## src/rtl/ped_request_scheduler_if.sv

```systemverilog
// Pedestrian scheduler bus: raw walk buttons in, walk-phase handshake to the
// light controller, and WAIT lamp / status outputs.
interface ped_request_scheduler_if;
    logic [3:0] WB;
    logic       serve_ack;
    logic       serve_done;
    logic       serve_req;
    logic [1:0] serve_id;
    logic       serve_urgent;
    logic [3:0] pending;
    logic       busy;

    // Side that drives the buttons and the controller handshake responses.
    modport master (
        output WB, serve_ack, serve_done,
        input  serve_req, serve_id, serve_urgent, pending, busy
    );

    // Scheduler side.
    modport slave (
        input  WB, serve_ack, serve_done,
        output serve_req, serve_id, serve_urgent, pending, busy
    );
endinterface

```

## src/rtl/ped_request_scheduler.sv

```systemverilog
// Pedestrian walk-request scheduler: debounces and latches four walk buttons,
// ages pending requests, arbitrates round-robin with a starvation override,
// and hands one crossing at a time to the light controller over req/ack/done.
//
//  state   | meaning
//  --------+-----------------------------------------------------------
//  S_IDLE  | no crossing granted; arbitrate among pending requests
//  S_REQ   | serve_req high, waiting for the controller to accept
//  S_SERVE | walk phase running for serve_id, waiting for serve_done
module ped_request_scheduler #(
    parameter int DEBOUNCE_CYCLES = 4,
    parameter int MAX_WAIT        = 64
) (
    input  logic                    clk,
    input  logic                    rst,
    ped_request_scheduler_if.slave  bus
);

    localparam int DW = (DEBOUNCE_CYCLES < 1) ? 1 : $clog2(DEBOUNCE_CYCLES + 1);
    localparam int AW = (MAX_WAIT < 1) ? 1 : $clog2(MAX_WAIT + 1);
    localparam logic [DW-1:0] DEB_MAX = DW'(DEBOUNCE_CYCLES);
    localparam logic [AW-1:0] AGE_MAX = AW'(MAX_WAIT);

    localparam logic [1:0] S_IDLE  = 2'd0;
    localparam logic [1:0] S_REQ   = 2'd1;
    localparam logic [1:0] S_SERVE = 2'd2;

    logic [1:0]    r_state;
    logic [DW-1:0] r_deb_cnt [4];
    logic [3:0]    r_deb_lvl;
    logic [3:0]    r_pending;
    logic [AW-1:0] r_age [4];
    logic [1:0]    r_last_grant;
    logic          r_serve_req;
    logic [1:0]    r_serve_id;
    logic          r_serve_urgent;
    logic          r_busy;

    logic [DW-1:0] w_cnt_next [4];
    logic [3:0]    w_lvl_next;
    logic [3:0]    w_press;
    logic [3:0]    w_id_onehot;
    logic          w_ack_taken;
    logic [3:0]    w_press_block;
    logic [3:0]    w_ack_clr;
    logic [3:0]    w_pending_next;
    logic [3:0]    w_urgent;
    logic [3:0]    w_urgent_pend;
    logic [3:0]    w_cand;
    logic [1:0]    w_rr_idx;
    logic [1:0]    w_pick;
    logic          w_found;

    // Debounce next-state: the press is recognised on the same edge the
    // counter reaches its threshold, so pending follows that edge directly.
    always_comb begin
        for (int i = 0; i < 4; i++) begin
            w_cnt_next[i] = '0;
            if (bus.WB[i]) begin
                if (r_deb_cnt[i] == DEB_MAX)
                    w_cnt_next[i] = DEB_MAX;
                else
                    w_cnt_next[i] = r_deb_cnt[i] + DW'(1);
            end
            w_lvl_next[i] = (w_cnt_next[i] == DEB_MAX);
        end
        w_press = w_lvl_next & ~r_deb_lvl;
    end

    // Press masking and pending update. A press on the crossing being served
    // (or being acked this cycle) is dropped: that walk is already happening.
    always_comb begin
        w_id_onehot    = 4'b0001 << r_serve_id;
        w_ack_taken    = (r_state == S_REQ) && bus.serve_ack;
        w_ack_clr      = w_ack_taken ? w_id_onehot : 4'b0000;
        w_press_block  = ((r_state == S_SERVE) || w_ack_taken) ? w_id_onehot : 4'b0000;
        w_pending_next = (r_pending | (w_press & ~w_press_block)) & ~w_ack_clr;
    end

    // Urgency and candidate set: urgent requests pre-empt plain round-robin.
    always_comb begin
        for (int i = 0; i < 4; i++)
            w_urgent[i] = (r_age[i] == AGE_MAX);
        w_urgent_pend = w_urgent & r_pending;
        w_cand        = (|w_urgent_pend) ? w_urgent_pend : r_pending;
    end

    // Round-robin search starting one past the last served crossing.
    always_comb begin
        w_found  = 1'b0;
        w_pick   = 2'd0;
        w_rr_idx = 2'd0;
        for (int k = 0; k < 4; k++) begin
            w_rr_idx = r_last_grant + 2'(k + 1);
            if (!w_found && w_cand[w_rr_idx]) begin
                w_found = 1'b1;
                w_pick  = w_rr_idx;
            end
        end
    end

    // Debounce counters and debounced levels.
    always_ff @(posedge clk or posedge rst) begin
        if (rst) begin
            for (int i = 0; i < 4; i++)
                r_deb_cnt[i] <= '0;
            r_deb_lvl <= 4'b0000;
        end else begin
            for (int i = 0; i < 4; i++)
                r_deb_cnt[i] <= w_cnt_next[i];
            r_deb_lvl <= w_lvl_next;
        end
    end

    // Latched requests (WAIT lamps).
    always_ff @(posedge clk or posedge rst) begin
        if (rst)
            r_pending <= 4'b0000;
        else
            r_pending <= w_pending_next;
    end

    // Request ages: count while pending, saturate at MAX_WAIT, clear when served.
    always_ff @(posedge clk or posedge rst) begin
        if (rst) begin
            for (int i = 0; i < 4; i++)
                r_age[i] <= '0;
        end else begin
            for (int i = 0; i < 4; i++) begin
                if (!r_pending[i] || w_ack_clr[i])
                    r_age[i] <= '0;
                else if (r_age[i] != AGE_MAX)
                    r_age[i] <= r_age[i] + AW'(1);
            end
        end
    end

    // Grant FSM and registered handshake outputs.
    always_ff @(posedge clk or posedge rst) begin
        if (rst) begin
            r_state        <= S_IDLE;
            r_last_grant   <= 2'd3;
            r_serve_req    <= 1'b0;
            r_serve_id     <= 2'd0;
            r_serve_urgent <= 1'b0;
            r_busy         <= 1'b0;
        end else begin
            case (r_state)
                S_IDLE: begin
                    if (w_found) begin
                        r_serve_id     <= w_pick;
                        r_serve_urgent <= w_urgent[w_pick];
                        r_serve_req    <= 1'b1;
                        r_busy         <= 1'b1;
                        r_state        <= S_REQ;
                    end
                end
                S_REQ: begin
                    if (bus.serve_ack) begin
                        r_serve_req <= 1'b0;
                        r_state     <= S_SERVE;
                    end
                end
                S_SERVE: begin
                    if (bus.serve_done) begin
                        r_last_grant <= r_serve_id;
                        r_busy       <= 1'b0;
                        r_state      <= S_IDLE;
                    end
                end
                default: begin
                    r_serve_req <= 1'b0;
                    r_busy      <= 1'b0;
                    r_state     <= S_IDLE;
                end
            endcase
        end
    end

    assign bus.serve_req    = r_serve_req;
    assign bus.serve_id     = r_serve_id;
    assign bus.serve_urgent = r_serve_urgent;
    assign bus.pending      = r_pending;
    assign bus.busy         = r_busy;

endmodule

```

## src/flat_wrapper.sv

```systemverilog
// flat-port wrapper written by rule: the top's interface ports become plain ports
module ped_request_scheduler_flat 
#(
    parameter int DEBOUNCE_CYCLES = 4,
    parameter int MAX_WAIT        = 64
)
  (clk, rst, bus_WB, bus_serve_ack, bus_serve_done, bus_serve_req, bus_serve_id, bus_serve_urgent, bus_pending, bus_busy);
  ped_request_scheduler_if bus_i ();
  input  logic clk;
  input  logic rst;
  input wire logic [$bits(bus_i.WB)-1:0] bus_WB;
  input wire logic [$bits(bus_i.serve_ack)-1:0] bus_serve_ack;
  input wire logic [$bits(bus_i.serve_done)-1:0] bus_serve_done;
  output wire logic [$bits(bus_i.serve_req)-1:0] bus_serve_req;
  output wire logic [$bits(bus_i.serve_id)-1:0] bus_serve_id;
  output wire logic [$bits(bus_i.serve_urgent)-1:0] bus_serve_urgent;
  output wire logic [$bits(bus_i.pending)-1:0] bus_pending;
  output wire logic [$bits(bus_i.busy)-1:0] bus_busy;
  assign bus_i.WB = bus_WB;
  assign bus_i.serve_ack = bus_serve_ack;
  assign bus_i.serve_done = bus_serve_done;
  assign bus_serve_req = bus_i.serve_req;
  assign bus_serve_id = bus_i.serve_id;
  assign bus_serve_urgent = bus_i.serve_urgent;
  assign bus_pending = bus_i.pending;
  assign bus_busy = bus_i.busy;
  ped_request_scheduler #(.DEBOUNCE_CYCLES(DEBOUNCE_CYCLES), .MAX_WAIT(MAX_WAIT)) u_core (.clk(clk), .rst(rst), .bus(bus_i));
endmodule
```

## config.mk

```make
export PLATFORM = asap7
export DESIGN_NAME = ped_request_scheduler_flat
export DESIGN_NICKNAME = d
export VERILOG_FILES = /design/src/rtl/ped_request_scheduler_if.sv /design/src/rtl/ped_request_scheduler.sv /design/src/flat_wrapper.sv
export SDC_FILE = /design/constraint.sdc
export NUM_CORES = 1
export LEC_CHECK = 0
export ABC_AREA = 1
export BUFFER_PORTS_ARGS = -buffer_cell BUFx2_ASAP7_75t_R
export CAP_MARGIN = 20
export CORE_ASPECT_RATIO = 1.2
export CORE_UTILIZATION = 60
export CORNER = WC
export DETAILED_ROUTE_END_ITERATION = 16
export PLACE_DENSITY_LB_ADDON = 0.2
export SLEW_MARGIN = 40
export SYNTH_ARGS = -nofsm -noshare
export SYNTH_HDL_FRONTEND = slang
export SYNTH_SLANG_ARGS = --single-unit
```

## constraint.sdc

```tcl
# times in ps, capacitances in fF
create_clock -name clk -period 674 [get_ports clk]
set_input_delay 0 -clock clk [delete_from_list [all_inputs] [get_ports clk]]
set_output_delay 0 -clock clk [all_outputs]
set_load 1 [all_outputs]
```

After elaboration in Yosys (flattened, before gate mapping)
Cells that the tools add are included.

word-level totals
  register bits = 57
  latch bits = 0
  memory bits (writable) = 0
  memory bits (read-only) = 0
  input port bits = 8
  output and inout port bits = 9
  word-level logic and storage cells = 137
  memories = 0

cells by class
  $add $sub $neg = 11
  $mul = 0
  div/mod/pow operators = 0
  order comparisons = 5
  equality and inequality tests = 21
  shift-type cells = 1
  mux-type cells = 46
  bitwise operators = 10
  reduce and logical (&&, ||, !) cells = 27

operator list
  kind                   number
  $mux W7                8
  $add A7 B1 Y7 const B  4
  $eq A7 B7 Y1 const B   4
  $ne A7 B7 Y1 const B   4
  $eq A3 B3 Y1 const B   8
  $mux W3                8
  $and A4 B4 Y4          4
  $lt A2 B3 Y1 const B   5
  $mux W2                7
  $add A3 B1 Y3 const B  4
  $mux W1                12
  $mux W4                3
  $not A4 Y4             3
  $bmux W1 S2            5
  $reduce_and A3 Y1      3
  $reduce_bool A2 Y1     4
  $logic_not A1 Y1       7
  $pmux W1 S3            2
  $pmux W2 S3            1
  $logic_or A1 B1 Y1     5
  $add A2 B2 Y2 const B  2
  $logic_and A1 B1 Y1    4
  $ne A2 B2 Y1 const B   2
  $or A4 B4 Y4           1
  9 further kinds        11

Longest topological paths before layout
Gate-level depths: netlist (run 1).

  depth after elaboration = 18
  depth in mapped cells = 15

Least setup slack after synthesis (run 1)
No wires, ideal clock.

  path type = register to register
  from = register u_core.r_age[23] (netlist name)
  to = register u_core.r_serve_urgent, in the netlist u_core.bus.serve_urgent
  data arrival time = 502.3 ps
  required time = 637.7 ps
  setup slack = 135.4 ps
  stages on the path, launching flop included = 15
  path through = DFFASRHQNx1 -> NAND2x2 -> NOR2x1 -> NAND3x1 -> NAND2x2 -> OAI21x1 -> AOI21x1 -> OAI21x1 -> NAND2x2 -> INVx2 -> OAI21x1 -> NAND2x2 -> AND3x1 -> OAI21x1 -> AOI21x1

between the ends
  word-level cells in the longest chain between the ends = 18
  elaborated cells on any way between the ends = 29
  classes of those cells = eq/ne: 1; mux: 19; bitwise: 1; reduce/logical: 8

RTL lines
  element                          RTL line                      text
  start, declared                  ped_request_scheduler.sv:32   logic [AW-1:0] r_age [4];
  start signal, assigned by index  ped_request_scheduler.sv:133  r_age[i] <= r_age[i] + AW'(1);
  $eq A7 B7 Y1 *                   ped_request_scheduler.sv:83   w_urgent[i] = (r_age[i] == AGE_MAX);
  $and A4 B4 Y4                    ped_request_scheduler.sv:84   w_urgent_pend = w_urgent & r_pending;
  $reduce_or A4 Y1                 ped_request_scheduler.sv:85   w_cand = (|w_urgent_pend) ? w_urgent_pend : r_pending;
  $mux W4                          ped_request_scheduler.sv:85
  $bmux W1 S2                      ped_request_scheduler.sv:95   if (!w_found && w_cand[w_rr_idx]) begin
  $mux W1 (not written as such)    ped_request_scheduler.sv:95
  $mux W1                          ped_request_scheduler.sv:95
  $logic_not A1 Y1                 ped_request_scheduler.sv:95
  [... 2 more ...]                 n/a
  $logic_not A1 Y1                 ped_request_scheduler.sv:95
  $logic_and A1 B1 Y1              ped_request_scheduler.sv:95
  $mux W1                          ped_request_scheduler.sv:95
  $logic_not A1 Y1                 ped_request_scheduler.sv:95
  $logic_and A1 B1 Y1              ped_request_scheduler.sv:95
  $mux W2                          ped_request_scheduler.sv:95
  $bmux W1 S2                      ped_request_scheduler.sv:152  r_serve_urgent <= w_urgent[w_pick];
  $mux W1 (not written as such)    ped_request_scheduler.sv:152
  end signal, assigned             ped_request_scheduler.sv:152
  end, declared                    ped_request_scheduler.sv:36   logic r_serve_urgent;

Every way passes the cells marked *; elsewhere a longest branch is shown, timed or not. The select of a mux whose other input is x is not followed.
A chain may end at the register's enable or synchronous reset.

Final worst setup path (run 1)
Ends and elaborated chain as after synthesis.

==> results.sh, run 1 <==
export IMPL_outcome="finished clean"
export IMPL_worst_setup_path_type="flop to flop"
export IMPL_clkSinkCount=57
export IMPL_ys_ff_latch=57
export IMPL_cp_cell_sequence="NAND2x2 -> NOR2x1 -> NAND3x1 -> NAND2x2 -> OAI21x1 -> AOI21x1 -> NOR2x2 -> NOR2x2 -> INVx2 -> NOR2x2 -> NAND3x2 -> AOI21x1 -> NOR2x1 -> AOI21x1 -> AOI21x1"
export IMPL_syn_avg_cell_area_um2=0.134
export IMPL_finalWeightedCongestion=0.563
export IMPL_cts_buffer_depth=2
export IMPL_synth_cell_types=27
export IMPL_fillers=383
export IMPL_hp_start="bus_WB[1]"
export IMPL_period_minus_slack_ps=584
export IMPL_gr_total_overflow=0
export IMPL_seqCellArea_um2=21.6
export IMPL_clock_latency_ps=93
export IMPL_reg2reg_to="u_core.bus.serve_urgent$_DFFE_PP0P_"
export IMPL_setup_violations_final=0
export IMPL_die_w_um=10.2
export IMPL_drv_cap=0
export IMPL_die_area_um2=120
export IMPL_grt_pass1_wl_mm=1.32
export IMPL_dr_pass1_iters=2
export IMPL_ys_flop_type="DFFASRHQNx1"
export IMPL_start_util=0.625
export IMPL_path_common_cell="AOI21x1"
export IMPL_dp_hpwl_um=569
export IMPL_grt_pass1_vias=3120
export IMPL_multiInputGateArea_um2=22.3
export IMPL_drtAntennaViolNets=0
export IMPL_grt_max_degree=29
export IMPL_slew_viol_final=0
export IMPL_async_flop_share=1.00
export IMPL_coreArea_um2=76.5
export IMPL_yosysWarnings=1
export IMPL_final_cell_mix="DFFASRHQNx1, TIEHIx1, INVx1"
export IMPL_worstPathArrival_ps=645
export IMPL_post_drt_via_cell_ratio=6.02
export IMPL_fin_skew_ps=10.6
export IMPL_hold_class="input port to flop"
export IMPL_wl_per_cell_um=1.44
export IMPL_tightest_slew_ps=144
export IMPL_cts_htree_levels=3
export IMPL_cts_setup_buffers=0
export IMPL_syn_area_um2=47.9
export IMPL_cp_required_ps=735
export IMPL_hold_depth=6
export IMPL_fmax_mhz=1710
export IMPL_holdWs_ps=7.48
export IMPL_ir_worst_vdd_v=0.00212
export IMPL_diodes=0
export IMPL_die_h_um=11.8
export IMPL_numCtsBuffers=9
export IMPL_grtUsageTotal=0.0852
export IMPL_crit_fanout=5
export IMPL_cp_top_family="simple AND/OR/NAND/NOR gates"
export IMPL_cts_tree="done"
export IMPL_crit_path_start_kind="flop"
export IMPL_relSlewSlack=0.550
export IMPL_drt_total_wl_um=764
export IMPL_num_vias=3200
export IMPL_drc_errors=0
export IMPL_path_clk_slew_ps=48
export IMPL_rsz0062_at_grt="no"
export IMPL_final_layout_size_suffix_gt1_frac=0.305
export IMPL_finalHoldViolCount=0
export IMPL_wl_m2_um=274
export IMPL_critPathBufInv=1
export IMPL_io_pins=17
export IMPL_syn_inst=356
export IMPL_area_growth_pct=18.2
export IMPL_m4_length_um=58
export IMPL_reg2reg_from="u_core.r_age[23]$_DFFE_PP0P_"
export IMPL_cts_root_buf="BUFx2"
export IMPL_first_iter_violations=57
export IMPL_leakage_nw=539
export IMPL_nets=465
export IMPL_portBuffers=16
export IMPL_r2r_setup_slack_ps=90
export IMPL_rows=35
export IMPL_p_per_area_nw_per_um2=5840
export IMPL_max_stage_delay_ps=133
export IMPL_holdPathEnd="u_core.r_deb_cnt[7]$_DFF_PP0_"
export IMPL_setup_tns_final_ps=0
export IMPL_route_m3_wl_um=414
export IMPL_power_w=0.000330
export IMPL_rr_worst_depth=15
export IMPL_worst_path_max_delay_cell="DFFASRHQNx1"
export IMPL_ys_seq_area_frac=0.452
export IMPL_worst_setup_path_end_kind="flop"
export IMPL_min_period_over_period=0.867
worst max-delay path by stage:
stage                                       from                                   to  depth (start not counted)
floorplan           u_core.r_age[23]$_DFFE_PP0P_  u_core.bus.serve_urgent$_DFFE_PP0P_                         14
global placement    u_core.r_age[23]$_DFFE_PP0P_  u_core.bus.serve_urgent$_DFFE_PP0P_                         15
detailed placement  u_core.r_age[23]$_DFFE_PP0P_  u_core.bus.serve_urgent$_DFFE_PP0P_                         15
CTS                 u_core.r_age[23]$_DFFE_PP0P_  u_core.bus.serve_urgent$_DFFE_PP0P_                         15
global route        u_core.r_age[25]$_DFFE_PP0P_  u_core.bus.serve_urgent$_DFFE_PP0P_                         15
finish              u_core.r_age[23]$_DFFE_PP0P_  u_core.bus.serve_urgent$_DFFE_PP0P_                         15
per-stage QoR:
stage / instance area (um^2) / util / std cells / setup WS, ps
floorplan: 50.3 / - / 412 / 135
global placement: 52.6 / 0.688 / 486 / 109
detailed placement: 52.7 / 0.688 / 486 / 101
CTS: 55.9 / 0.730 / 527 / 92.3
global route: 56.6 / 0.739 / 532 / 66.0
finish: 56.6 / 0.739 / 532 / 89.7
cell usage after synthesis, types with 3 or more instances:
library cell | instances | area [um^2]
OA211x2 | 4 | 0.467
AO21x1 | 13 | 1.14
NAND3x1 | 6 | 0.962
OA21x2 | 13 | 1.33
NAND2x2 | 10 | 1.46
AND3x1 | 35 | 3.06
OAI21x1 | 13 | 1.52
INVx1 | 57 | 2.49
OR2x2 | 3 | 0.262
OR3x1 | 14 | 1.22
INVx2 | 7 | 0.408
DFFASRHQNx1 | 57 | 21.6
BUFx2 | 13 | 0.948
AO32x1 | 3 | 0.350
NAND2x1 | 24 | 2.10
AND2x2 | 27 | 2.36
NOR2x1 | 27 | 2.36
NOR2x2 | 7 | 1.02
AOI21x1 | 15 | 1.75
sequential cells by signal, indices dropped and copies added, names as in the netlist:
signal and count:
u_core.bus.serve_urgent 1, u_core.bus.serve_req 1, u_core.bus.pending 4, u_core.r_last_grant 2
u_core.r_state 2, u_core.r_age 28, u_core.r_deb_cnt 12, u_core.bus.serve_id 2
u_core.bus.busy 1, u_core.r_deb_lvl 4
tightest hold or removal path, cell delays in order:
cell	delay (ps)
BUFx2	23
BUFx2	26
BUFx2	29
INVx1	11
OR3x1	26
INVx1	14
area by class of cell:
type | count | share of cell area
tie | 57 | 0.0441
inverter | 65 | 0.0531
timing repair buffer | 47 | 0.0657
tap | 70 | 0.0361
clock buffer | 12 | 0.0196
multi-input combinational | 220 | 0.394
clock inverter | 4 | 0.00541
sequential | 57 | 0.382
metal layers:
layer / global-route usage / part of all wire / vias up
M1: - / - / 1268
M2: 0.183 / 0.36 / 1779
M3: 0.183 / 0.54 / 136
M4: 0.0265 / 0.076 / 17
M5: 0.0226 / 0.021 / 0
M6: 0 / 0 / 0
M7: 0 / 0 / -
repair_timing:
item / 4_1_cts / 5_1_grt
gates resized for setup: 0 / 0
hold endpoints to repair: 53 / 2
hold buffers: 25 / 1
endpoints found under the setup margin: 0 / 0
logic make-up (layout without fill, tap and decap cells):
family,Yosys count,in the layout,share of synthesized area
AND/OR/NAND/NOR,157,157,0.323
other,1,57,0.000914
flip-flops,57,57,0.452
buffers and inverters,78,128,0.0820
AO/OA/AOI/OAI,62,62,0.139
XOR/XNOR,1,1,0.00335
where the power goes:
group / internal, W / switching, W / leakage [nW] / total (W)
Clock: 0.0000224 / 0.0000284 / 21.6 / 0.0000508
Sequential: 0.0000837 / 0.0000204 / 117 / 0.000104
Combinational: 0.0000730 / 0.000102 / 401 / 0.000175
Power figures use the tool's default switching activity.
==> run 2: changes to the inputs <==
--- a/config.mk
+++ b/config.mk
@@ -9,6 +9,7 @@
 export BUFFER_PORTS_ARGS = -buffer_cell BUFx2_ASAP7_75t_R
 export CAP_MARGIN = 20
 export CORE_ASPECT_RATIO = 1.2
+export CORE_MARGIN = 1.5
 export CORE_UTILIZATION = 60
 export CORNER = WC
 export DETAILED_ROUTE_END_ITERATION = 16
==> run 2 against run 1 <==
Net effect: worst hold slack gained 0.90 ps; register-to-register slack gained 7 ps; clock power grew 1%; wire length grew 0.13%; setup slack gained 7.0 ps; combinational power is essentially flat; final cell count shrank 0.19%; first-iteration DRC count grew 42%; sequential cell count is the same.
==> results.sh, run 2 (synthesized netlist as in run 1, its figures left out) <==
export IMPL_final_cell_mix="DFFASRHQNx1, TIEHIx1, INVx1"
export IMPL_clock_latency_ps=92
export IMPL_clkSinkCount=57
export IMPL_path_common_cell="AOI21x1"
export IMPL_coreArea_um2=76.5
export IMPL_start_util=0.625
export IMPL_critPathBufInv=1
export IMPL_rsz0062_at_grt="no"
export IMPL_finalWeightedCongestion=0.558
export IMPL_setup_tns_final_ps=0
export IMPL_final_layout_size_suffix_gt1_frac=0.304
export IMPL_wl_per_cell_um=1.44
export IMPL_portBuffers=16
export IMPL_die_h_um=12.8
export IMPL_hold_class="input port to asynchronous set/reset pin"
export IMPL_wl_m2_um=276
export IMPL_rr_worst_depth=15
export IMPL_num_vias=3162
export IMPL_tightest_slew_ps=146
export IMPL_drt_total_wl_um=765
export IMPL_drtAntennaViolNets=0
export IMPL_fmax_mhz=1730
export IMPL_worst_path_max_delay_cell="DFFASRHQNx1"
export IMPL_gr_total_overflow=0
export IMPL_rows=35
export IMPL_cp_cell_sequence="NAND2x2 -> NOR2x1 -> NAND3x1 -> NAND2x2 -> OAI21x1 -> AOI21x1 -> NOR2x2 -> NOR2x2 -> INVx2 -> NOR2x2 -> NAND3x2 -> AOI21x1 -> NOR2x1 -> AOI21x1 -> AOI21x1"
export IMPL_finalHoldViolCount=0
export IMPL_worst_setup_path_type="flop to flop"
export IMPL_path_clk_slew_ps=44
export IMPL_setup_violations_final=0
export IMPL_finalNonFillerCells=531
export IMPL_seqCellArea_um2=21.6
export IMPL_leakage_nw=538
export IMPL_ir_worst_vdd_v=0.00227
export IMPL_dpl_cell_count=486
export IMPL_p_per_area_nw_per_um2=5840
export IMPL_post_drt_via_cell_ratio=5.95
export IMPL_slew_viol_final=0
export IMPL_outcome="finished clean"
export IMPL_worst_setup_path_end_kind="flop"
export IMPL_drv_cap=0
export IMPL_fin_skew_ps=9.59
export IMPL_cp_top_family="simple AND/OR/NAND/NOR gates"
export IMPL_min_period_over_period=0.857
export IMPL_grt_pass1_vias=3065
export IMPL_cts_tree="done"
export IMPL_path_depth=15
export IMPL_dp_hpwl_um=574
export IMPL_cts_htree_levels=3
export IMPL_largestRegisters="u_core.r_age (28), u_core.r_deb_cnt (12)"
export IMPL_top_layer="M5"
export IMPL_grt_pass1_wl_mm=1.33
export IMPL_die_area_um2=143
export IMPL_die_w_um=11.2
export IMPL_area_growth_pct=18.0
export IMPL_m4_length_um=63
export IMPL_crit_fanout=5
export IMPL_diodes=0
export IMPL_grtUsageTotal=0.0699
export IMPL_worstPathArrival_ps=641
export IMPL_multiInputGateArea_um2=22.3
export IMPL_max_stage_delay_ps=132
export IMPL_route_m3_wl_um=408
export IMPL_crit_path_start_kind="flop"
export IMPL_power_w=0.000330
export IMPL_regMostFlops="u_core.r_age"
export IMPL_cts_buffer_depth=2
export IMPL_cp_required_ps=738
export IMPL_cts_root_buf="BUFx2"
export IMPL_grt_max_degree=29
export IMPL_largest_register_ffs=28
export IMPL_first_iter_violations=81
export IMPL_nets=464
export IMPL_fillers=415
export IMPL_dr_pass1_iters=3
export IMPL_drc_errors=0
export IMPL_period_minus_slack_ps=577
export IMPL_io_pins=17
export IMPL_numCtsBuffers=9
export IMPL_relSlewSlack=0.545
-- run 2: changes by cell type in the layout (fill, tap and decap cells not counted), sizes merged --
| cell | previous run | this run |
|---|---|---|
| BUF | 59 | 58 |
-- run 2: layout make-up --
cell class	instances	share of cell area
Clock buffer	12	0.0196
Clock inverter	4	0.00542
Inverter	65	0.0532
Multi-Input combinational cell	220	0.394
Sequential cell	57	0.383
Tap cell	70	0.0361
Tie cell	57	0.0441
Timing Repair Buffer	46	0.0645
-- run 2: what timing repair did --
item	CTS	global route
setup buffers	0	0
hold endpoints to repair	53	0
hold buffers	25	0
resized for setup	0	0
-- run 2: final timing paths --
kind | start | end | slack (ps)
min reg2reg | u_core.r_deb_lvl[3]$_DFF_PP0_ | u_core.bus.pending[3]$_DFF_PP0_ | 91
max in group asynchronous | rst | u_core.r_age[10]$_DFFE_PP0P_ | 485
min | rst | u_core.r_last_grant[1]$_DFFE_PP1P_ | 8
max | u_core.r_age[23]$_DFFE_PP0P_ | u_core.bus.serve_urgent$_DFFE_PP0P_ | 97
max reg2reg | u_core.r_age[23]$_DFFE_PP0P_ | u_core.bus.serve_urgent$_DFFE_PP0P_ | 97
min in group clk | bus_WB[3] | u_core.r_deb_cnt[1]$_DFF_PP0_ | 10
-- run 2: worst reg2reg max path: stages, from the launching register on --
cell and delay, ps:
DFFASRHQNx1 132, NAND2x2 36, NOR2x1 26, NAND3x1 38, NAND2x2 28, OAI21x1 31
AOI21x1 31, NOR2x2 30, NOR2x2 30, INVx2 22, NOR2x2 24, NAND3x2 36
AOI21x1 30, NOR2x1 21, AOI21x1 17, AOI21x1 19
-- run 2: where the power goes --
part / internal, W / total [W] / switching, W
Sequential: 0.0000837 / 0.000104 / 0.0000204
Combinational: 0.0000730 / 0.000174 / 0.000101
Clock: 0.0000224 / 0.0000513 / 0.0000289
Total: 0.000179 / 0.000330 / 0.000150
-- run 2: metrics by stage --
step	util	area (um^2)	setup WS [ps]	hold WS [ps]
2_1_floorplan	-	50.3	135	4.98
3_3_place_gp	0.688	52.6	108	35.1
3_5_place_dp	0.688	52.7	102	35.4
4_1_cts	0.730	55.9	95.3	0.958
5_1_grt	0.738	56.5	73.3	1.03
6_report	0.738	56.5	96.6	8.38
-- run 2: layer usage --
layer | global-route usage | vias up
M7 | 0 | -
M6 | 0 | 0
M5 | 0.0222 | 0
M4 | 0.0195 | 17
M3 | 0.149 | 145
M2 | 0.149 | 1734
M1 | - | 1266
==> run 3: changes to the inputs <==
--- a/config.mk
+++ b/config.mk
@@ -13,7 +13,7 @@
 export CORE_UTILIZATION = 60
 export CORNER = WC
 export DETAILED_ROUTE_END_ITERATION = 16
-export PLACE_DENSITY_LB_ADDON = 0.2
+export PLACE_DENSITY_LB_ADDON = 0.3
 export SLEW_MARGIN = 40
 export SYNTH_ARGS = -nofsm -noshare
 export SYNTH_HDL_FRONTEND = slang
==> run 3 against run 2 <==
Net effect: worst hold slack got worse by 1.7 ps; sequential cell count unchanged; clock-buffer cell count increased by 2; die area unchanged; combinational power about the same; critical path depth unchanged; critical path type unchanged; sequential power about the same; via count increased by 1.4%; critical endpoint unchanged; global-route usage increased by 0.29 points.
==> results.sh, run 3 (synthesized netlist as in run 1, its figures left out) <==
export IMPL_finalHoldViolCount=0
export IMPL_post_place_ws_ps=102
export IMPL_setup_tns_final_ps=0
export IMPL_setup_slack_ps=89.4
export IMPL_slew_viol_final=0
export IMPL_fillers=389
export IMPL_relSlewSlack=0.479
export IMPL_regMostFlops="u_core.r_age"
export IMPL_hold_class="input port to flop"
export IMPL_drv_cap=0
export IMPL_coreArea_um2=76.5
export IMPL_rows=35
export IMPL_hp_start="bus_WB[1]"
export IMPL_numCtsBuffers=9
export IMPL_min_period_over_period=0.867
export IMPL_worst_setup_path_end_kind="flop"
export IMPL_gr_total_overflow=0
export IMPL_worst_setup_path_type="flop to flop"
export IMPL_die_w_um=11.2
export IMPL_diodes=0
export IMPL_path_clk_slew_ps=48
export IMPL_max_stage_delay_ps=133
export IMPL_first_iter_violations=93
export IMPL_grtUsageTotal=0.0728
export IMPL_cp_required_ps=735
export IMPL_reg2reg_from="u_core.r_age[23]$_DFFE_PP0P_"
export IMPL_combPwrFrac=0.520
export IMPL_cts_htree_levels=3
export IMPL_setup_violations_final=0
export IMPL_cts_tree="done"
export IMPL_clock_latency_ps=92
export IMPL_final_layout_size_suffix_gt1_frac=0.298
export IMPL_period_minus_slack_ps=585
export IMPL_nets=461
export IMPL_fin_skew_ps=10.0
export IMPL_cts_setup_buffers=0
export IMPL_dpl_cell_count=486
export IMPL_hold_depth=6
export IMPL_drtAntennaViolNets=0
export IMPL_sequentialPowerShare=0.311
export IMPL_drt_total_wl_um=791
export IMPL_multiInputGateArea_um2=22.3
export IMPL_die_area_um2=143
export IMPL_pwr_share_clk=0.168
export IMPL_intPower_w=0.000186
export IMPL_io_pins=17
export IMPL_num_vias=3205
export IMPL_start_util=0.625
export IMPL_crit_fanout=5
export IMPL_power_switching_w=0.000149
export IMPL_cts_buffer_depth=2
export IMPL_cts_resized=0
export IMPL_crit_path_start_kind="flop"
export IMPL_fmax_mhz=1710
export IMPL_p_per_area_nw_per_um2=5990
export IMPL_dr_pass1_iters=2
export IMPL_post_drt_via_cell_ratio=6.08
export IMPL_dp_hpwl_um=603
export IMPL_grt_pass1_vias=3143
export IMPL_cts_root_buf="BUFx2"
export IMPL_portBuffers=16
export IMPL_grt_pass1_wl_mm=1.38
export IMPL_final_cell_mix="DFFASRHQNx1, TIEHIx1, INVx1"
export IMPL_outcome="finished clean"
export IMPL_worst_path_max_delay_cell="DFFASRHQNx1"
export IMPL_clkSinkCount=57
export IMPL_tightest_slew_ps=167
export IMPL_rsz0062_at_grt="no"
export IMPL_largest_register_ffs=28
export IMPL_die_h_um=12.8
export IMPL_rr_worst_depth=15
export IMPL_path_common_cell="AOI21x1"
export IMPL_finalNonFillerCells=527
export IMPL_finalWeightedCongestion=0.539
export IMPL_startpoint="u_core.r_age[23]$_DFFE_PP0P_"
export IMPL_ir_worst_vdd_v=0.00218
export IMPL_seqCellArea_um2=21.6
export IMPL_cp_cell_sequence="NAND2x2 -> NOR2x1 -> NAND3x1 -> NAND2x2 -> OAI21x1 -> AOI21x1 -> NOR2x2 -> NOR2x2 -> INVx2 -> NOR2x2 -> NAND3x2 -> AOI21x1 -> NOR2x1 -> AOI21x1 -> AOI21x1"
export IMPL_sw_frac_of_total=0.445
export IMPL_grt_max_degree=31
export IMPL_drc_errors=0
export IMPL_worstPathArrival_ps=645
export IMPL_largestRegisters="u_core.r_age (28), u_core.r_deb_cnt (12)"
export IMPL_leakage_nw=532
export IMPL_area_growth_pct=17.3
export IMPL_wl_per_cell_um=1.50
run 3: cell types whose count changed in the layout (fill, tap and decap cells not counted), sizes merged:
cell and change:
INV -3, BUF -1
run 3: worst paths after layout:
| check | end | slack (ps) |
|---|---|---|
| worst max-delay path | u_core.bus.serve_urgent$_DFFE_PP0P_ | 89 |
| worst min-delay path | u_core.r_deb_cnt[7]$_DFF_PP0_ | 7 |
| worst max register to register | u_core.bus.serve_urgent$_DFFE_PP0P_ | 89 |
| worst min register to register | u_core.bus.pending[2]$_DFF_PP0_ | 99 |
| max in group asynchronous | u_core.r_age[13]$_DFFE_PP0P_ | 533 |
| min in group asynchronous | u_core.r_last_grant[0]$_DFFE_PP1P_ | 8 |
run 3: through the flow:
| step | cell area (um^2) | power [W] | hold WS, ps | utilization |
|---|---|---|---|---|
| floorplan | 50.3 | 0.000258 | 4.98 | - |
| global placement | 52.6 | 0.000275 | 35.3 | 0.688 |
| detailed placement | 52.7 | 0.000278 | 35.2 | 0.688 |
| CTS | 56.1 | 0.000337 | 2.91 | 0.733 |
| global route | 56.1 | 0.000349 | 2.70 | 0.733 |
| finish | 56.1 | 0.000336 | 6.63 | 0.733 |
run 3: cell type report:
| class | instances | share of cell area |
|---|---|---|
| Clock buffer | 14 | 0.0265 |
| Clock inverter | 1 | 0.00130 |
| Inverter | 65 | 0.0535 |
| Multi-Input combinational cell | 220 | 0.397 |
| Sequential cell | 57 | 0.385 |
| Tap cell | 70 | 0.0364 |
| Tie cell | 57 | 0.0444 |
| Timing Repair Buffer | 43 | 0.0561 |
run 3: what timing repair did:
| item | in CTS | in global routing |
|---|---|---|
| hold endpoints to repair | 55 | 0 |
| hold buffers | 26 | 0 |
| endpoints found under the setup margin | 0 | 0 |
run 3: layer usage:
metal	wire (um)	track usage
M5	11	0.0152
M6	0	0
M3	435	0.163
M7	0	0
M2	279	0.149
M4	63	0.0235
run 3: critical path, delay by kind of cell, from the launching register on:
kind                   cells  cell delay, ps
and+or+nand+nor            9             269
DFF                        1             133
AOI/OAI and AO/OA          5             128
buffers and inverters      1              21
run 3: power groups by stage:
| stage | sequential (W) | clock, W | combinational (W) |
|---|---|---|---|
| finish | 0.000105 | 0.0000566 | 0.000175 |
| global placement | 0.000105 | 0 | 0.000170 |
| detailed placement | 0.000106 | 0 | 0.000172 |
| floorplan | 0.000101 | 0 | 0.000157 |
| CTS | 0.000104 | 0.0000570 | 0.000175 |
| global route | 0.000106 | 0.0000596 | 0.000184 |
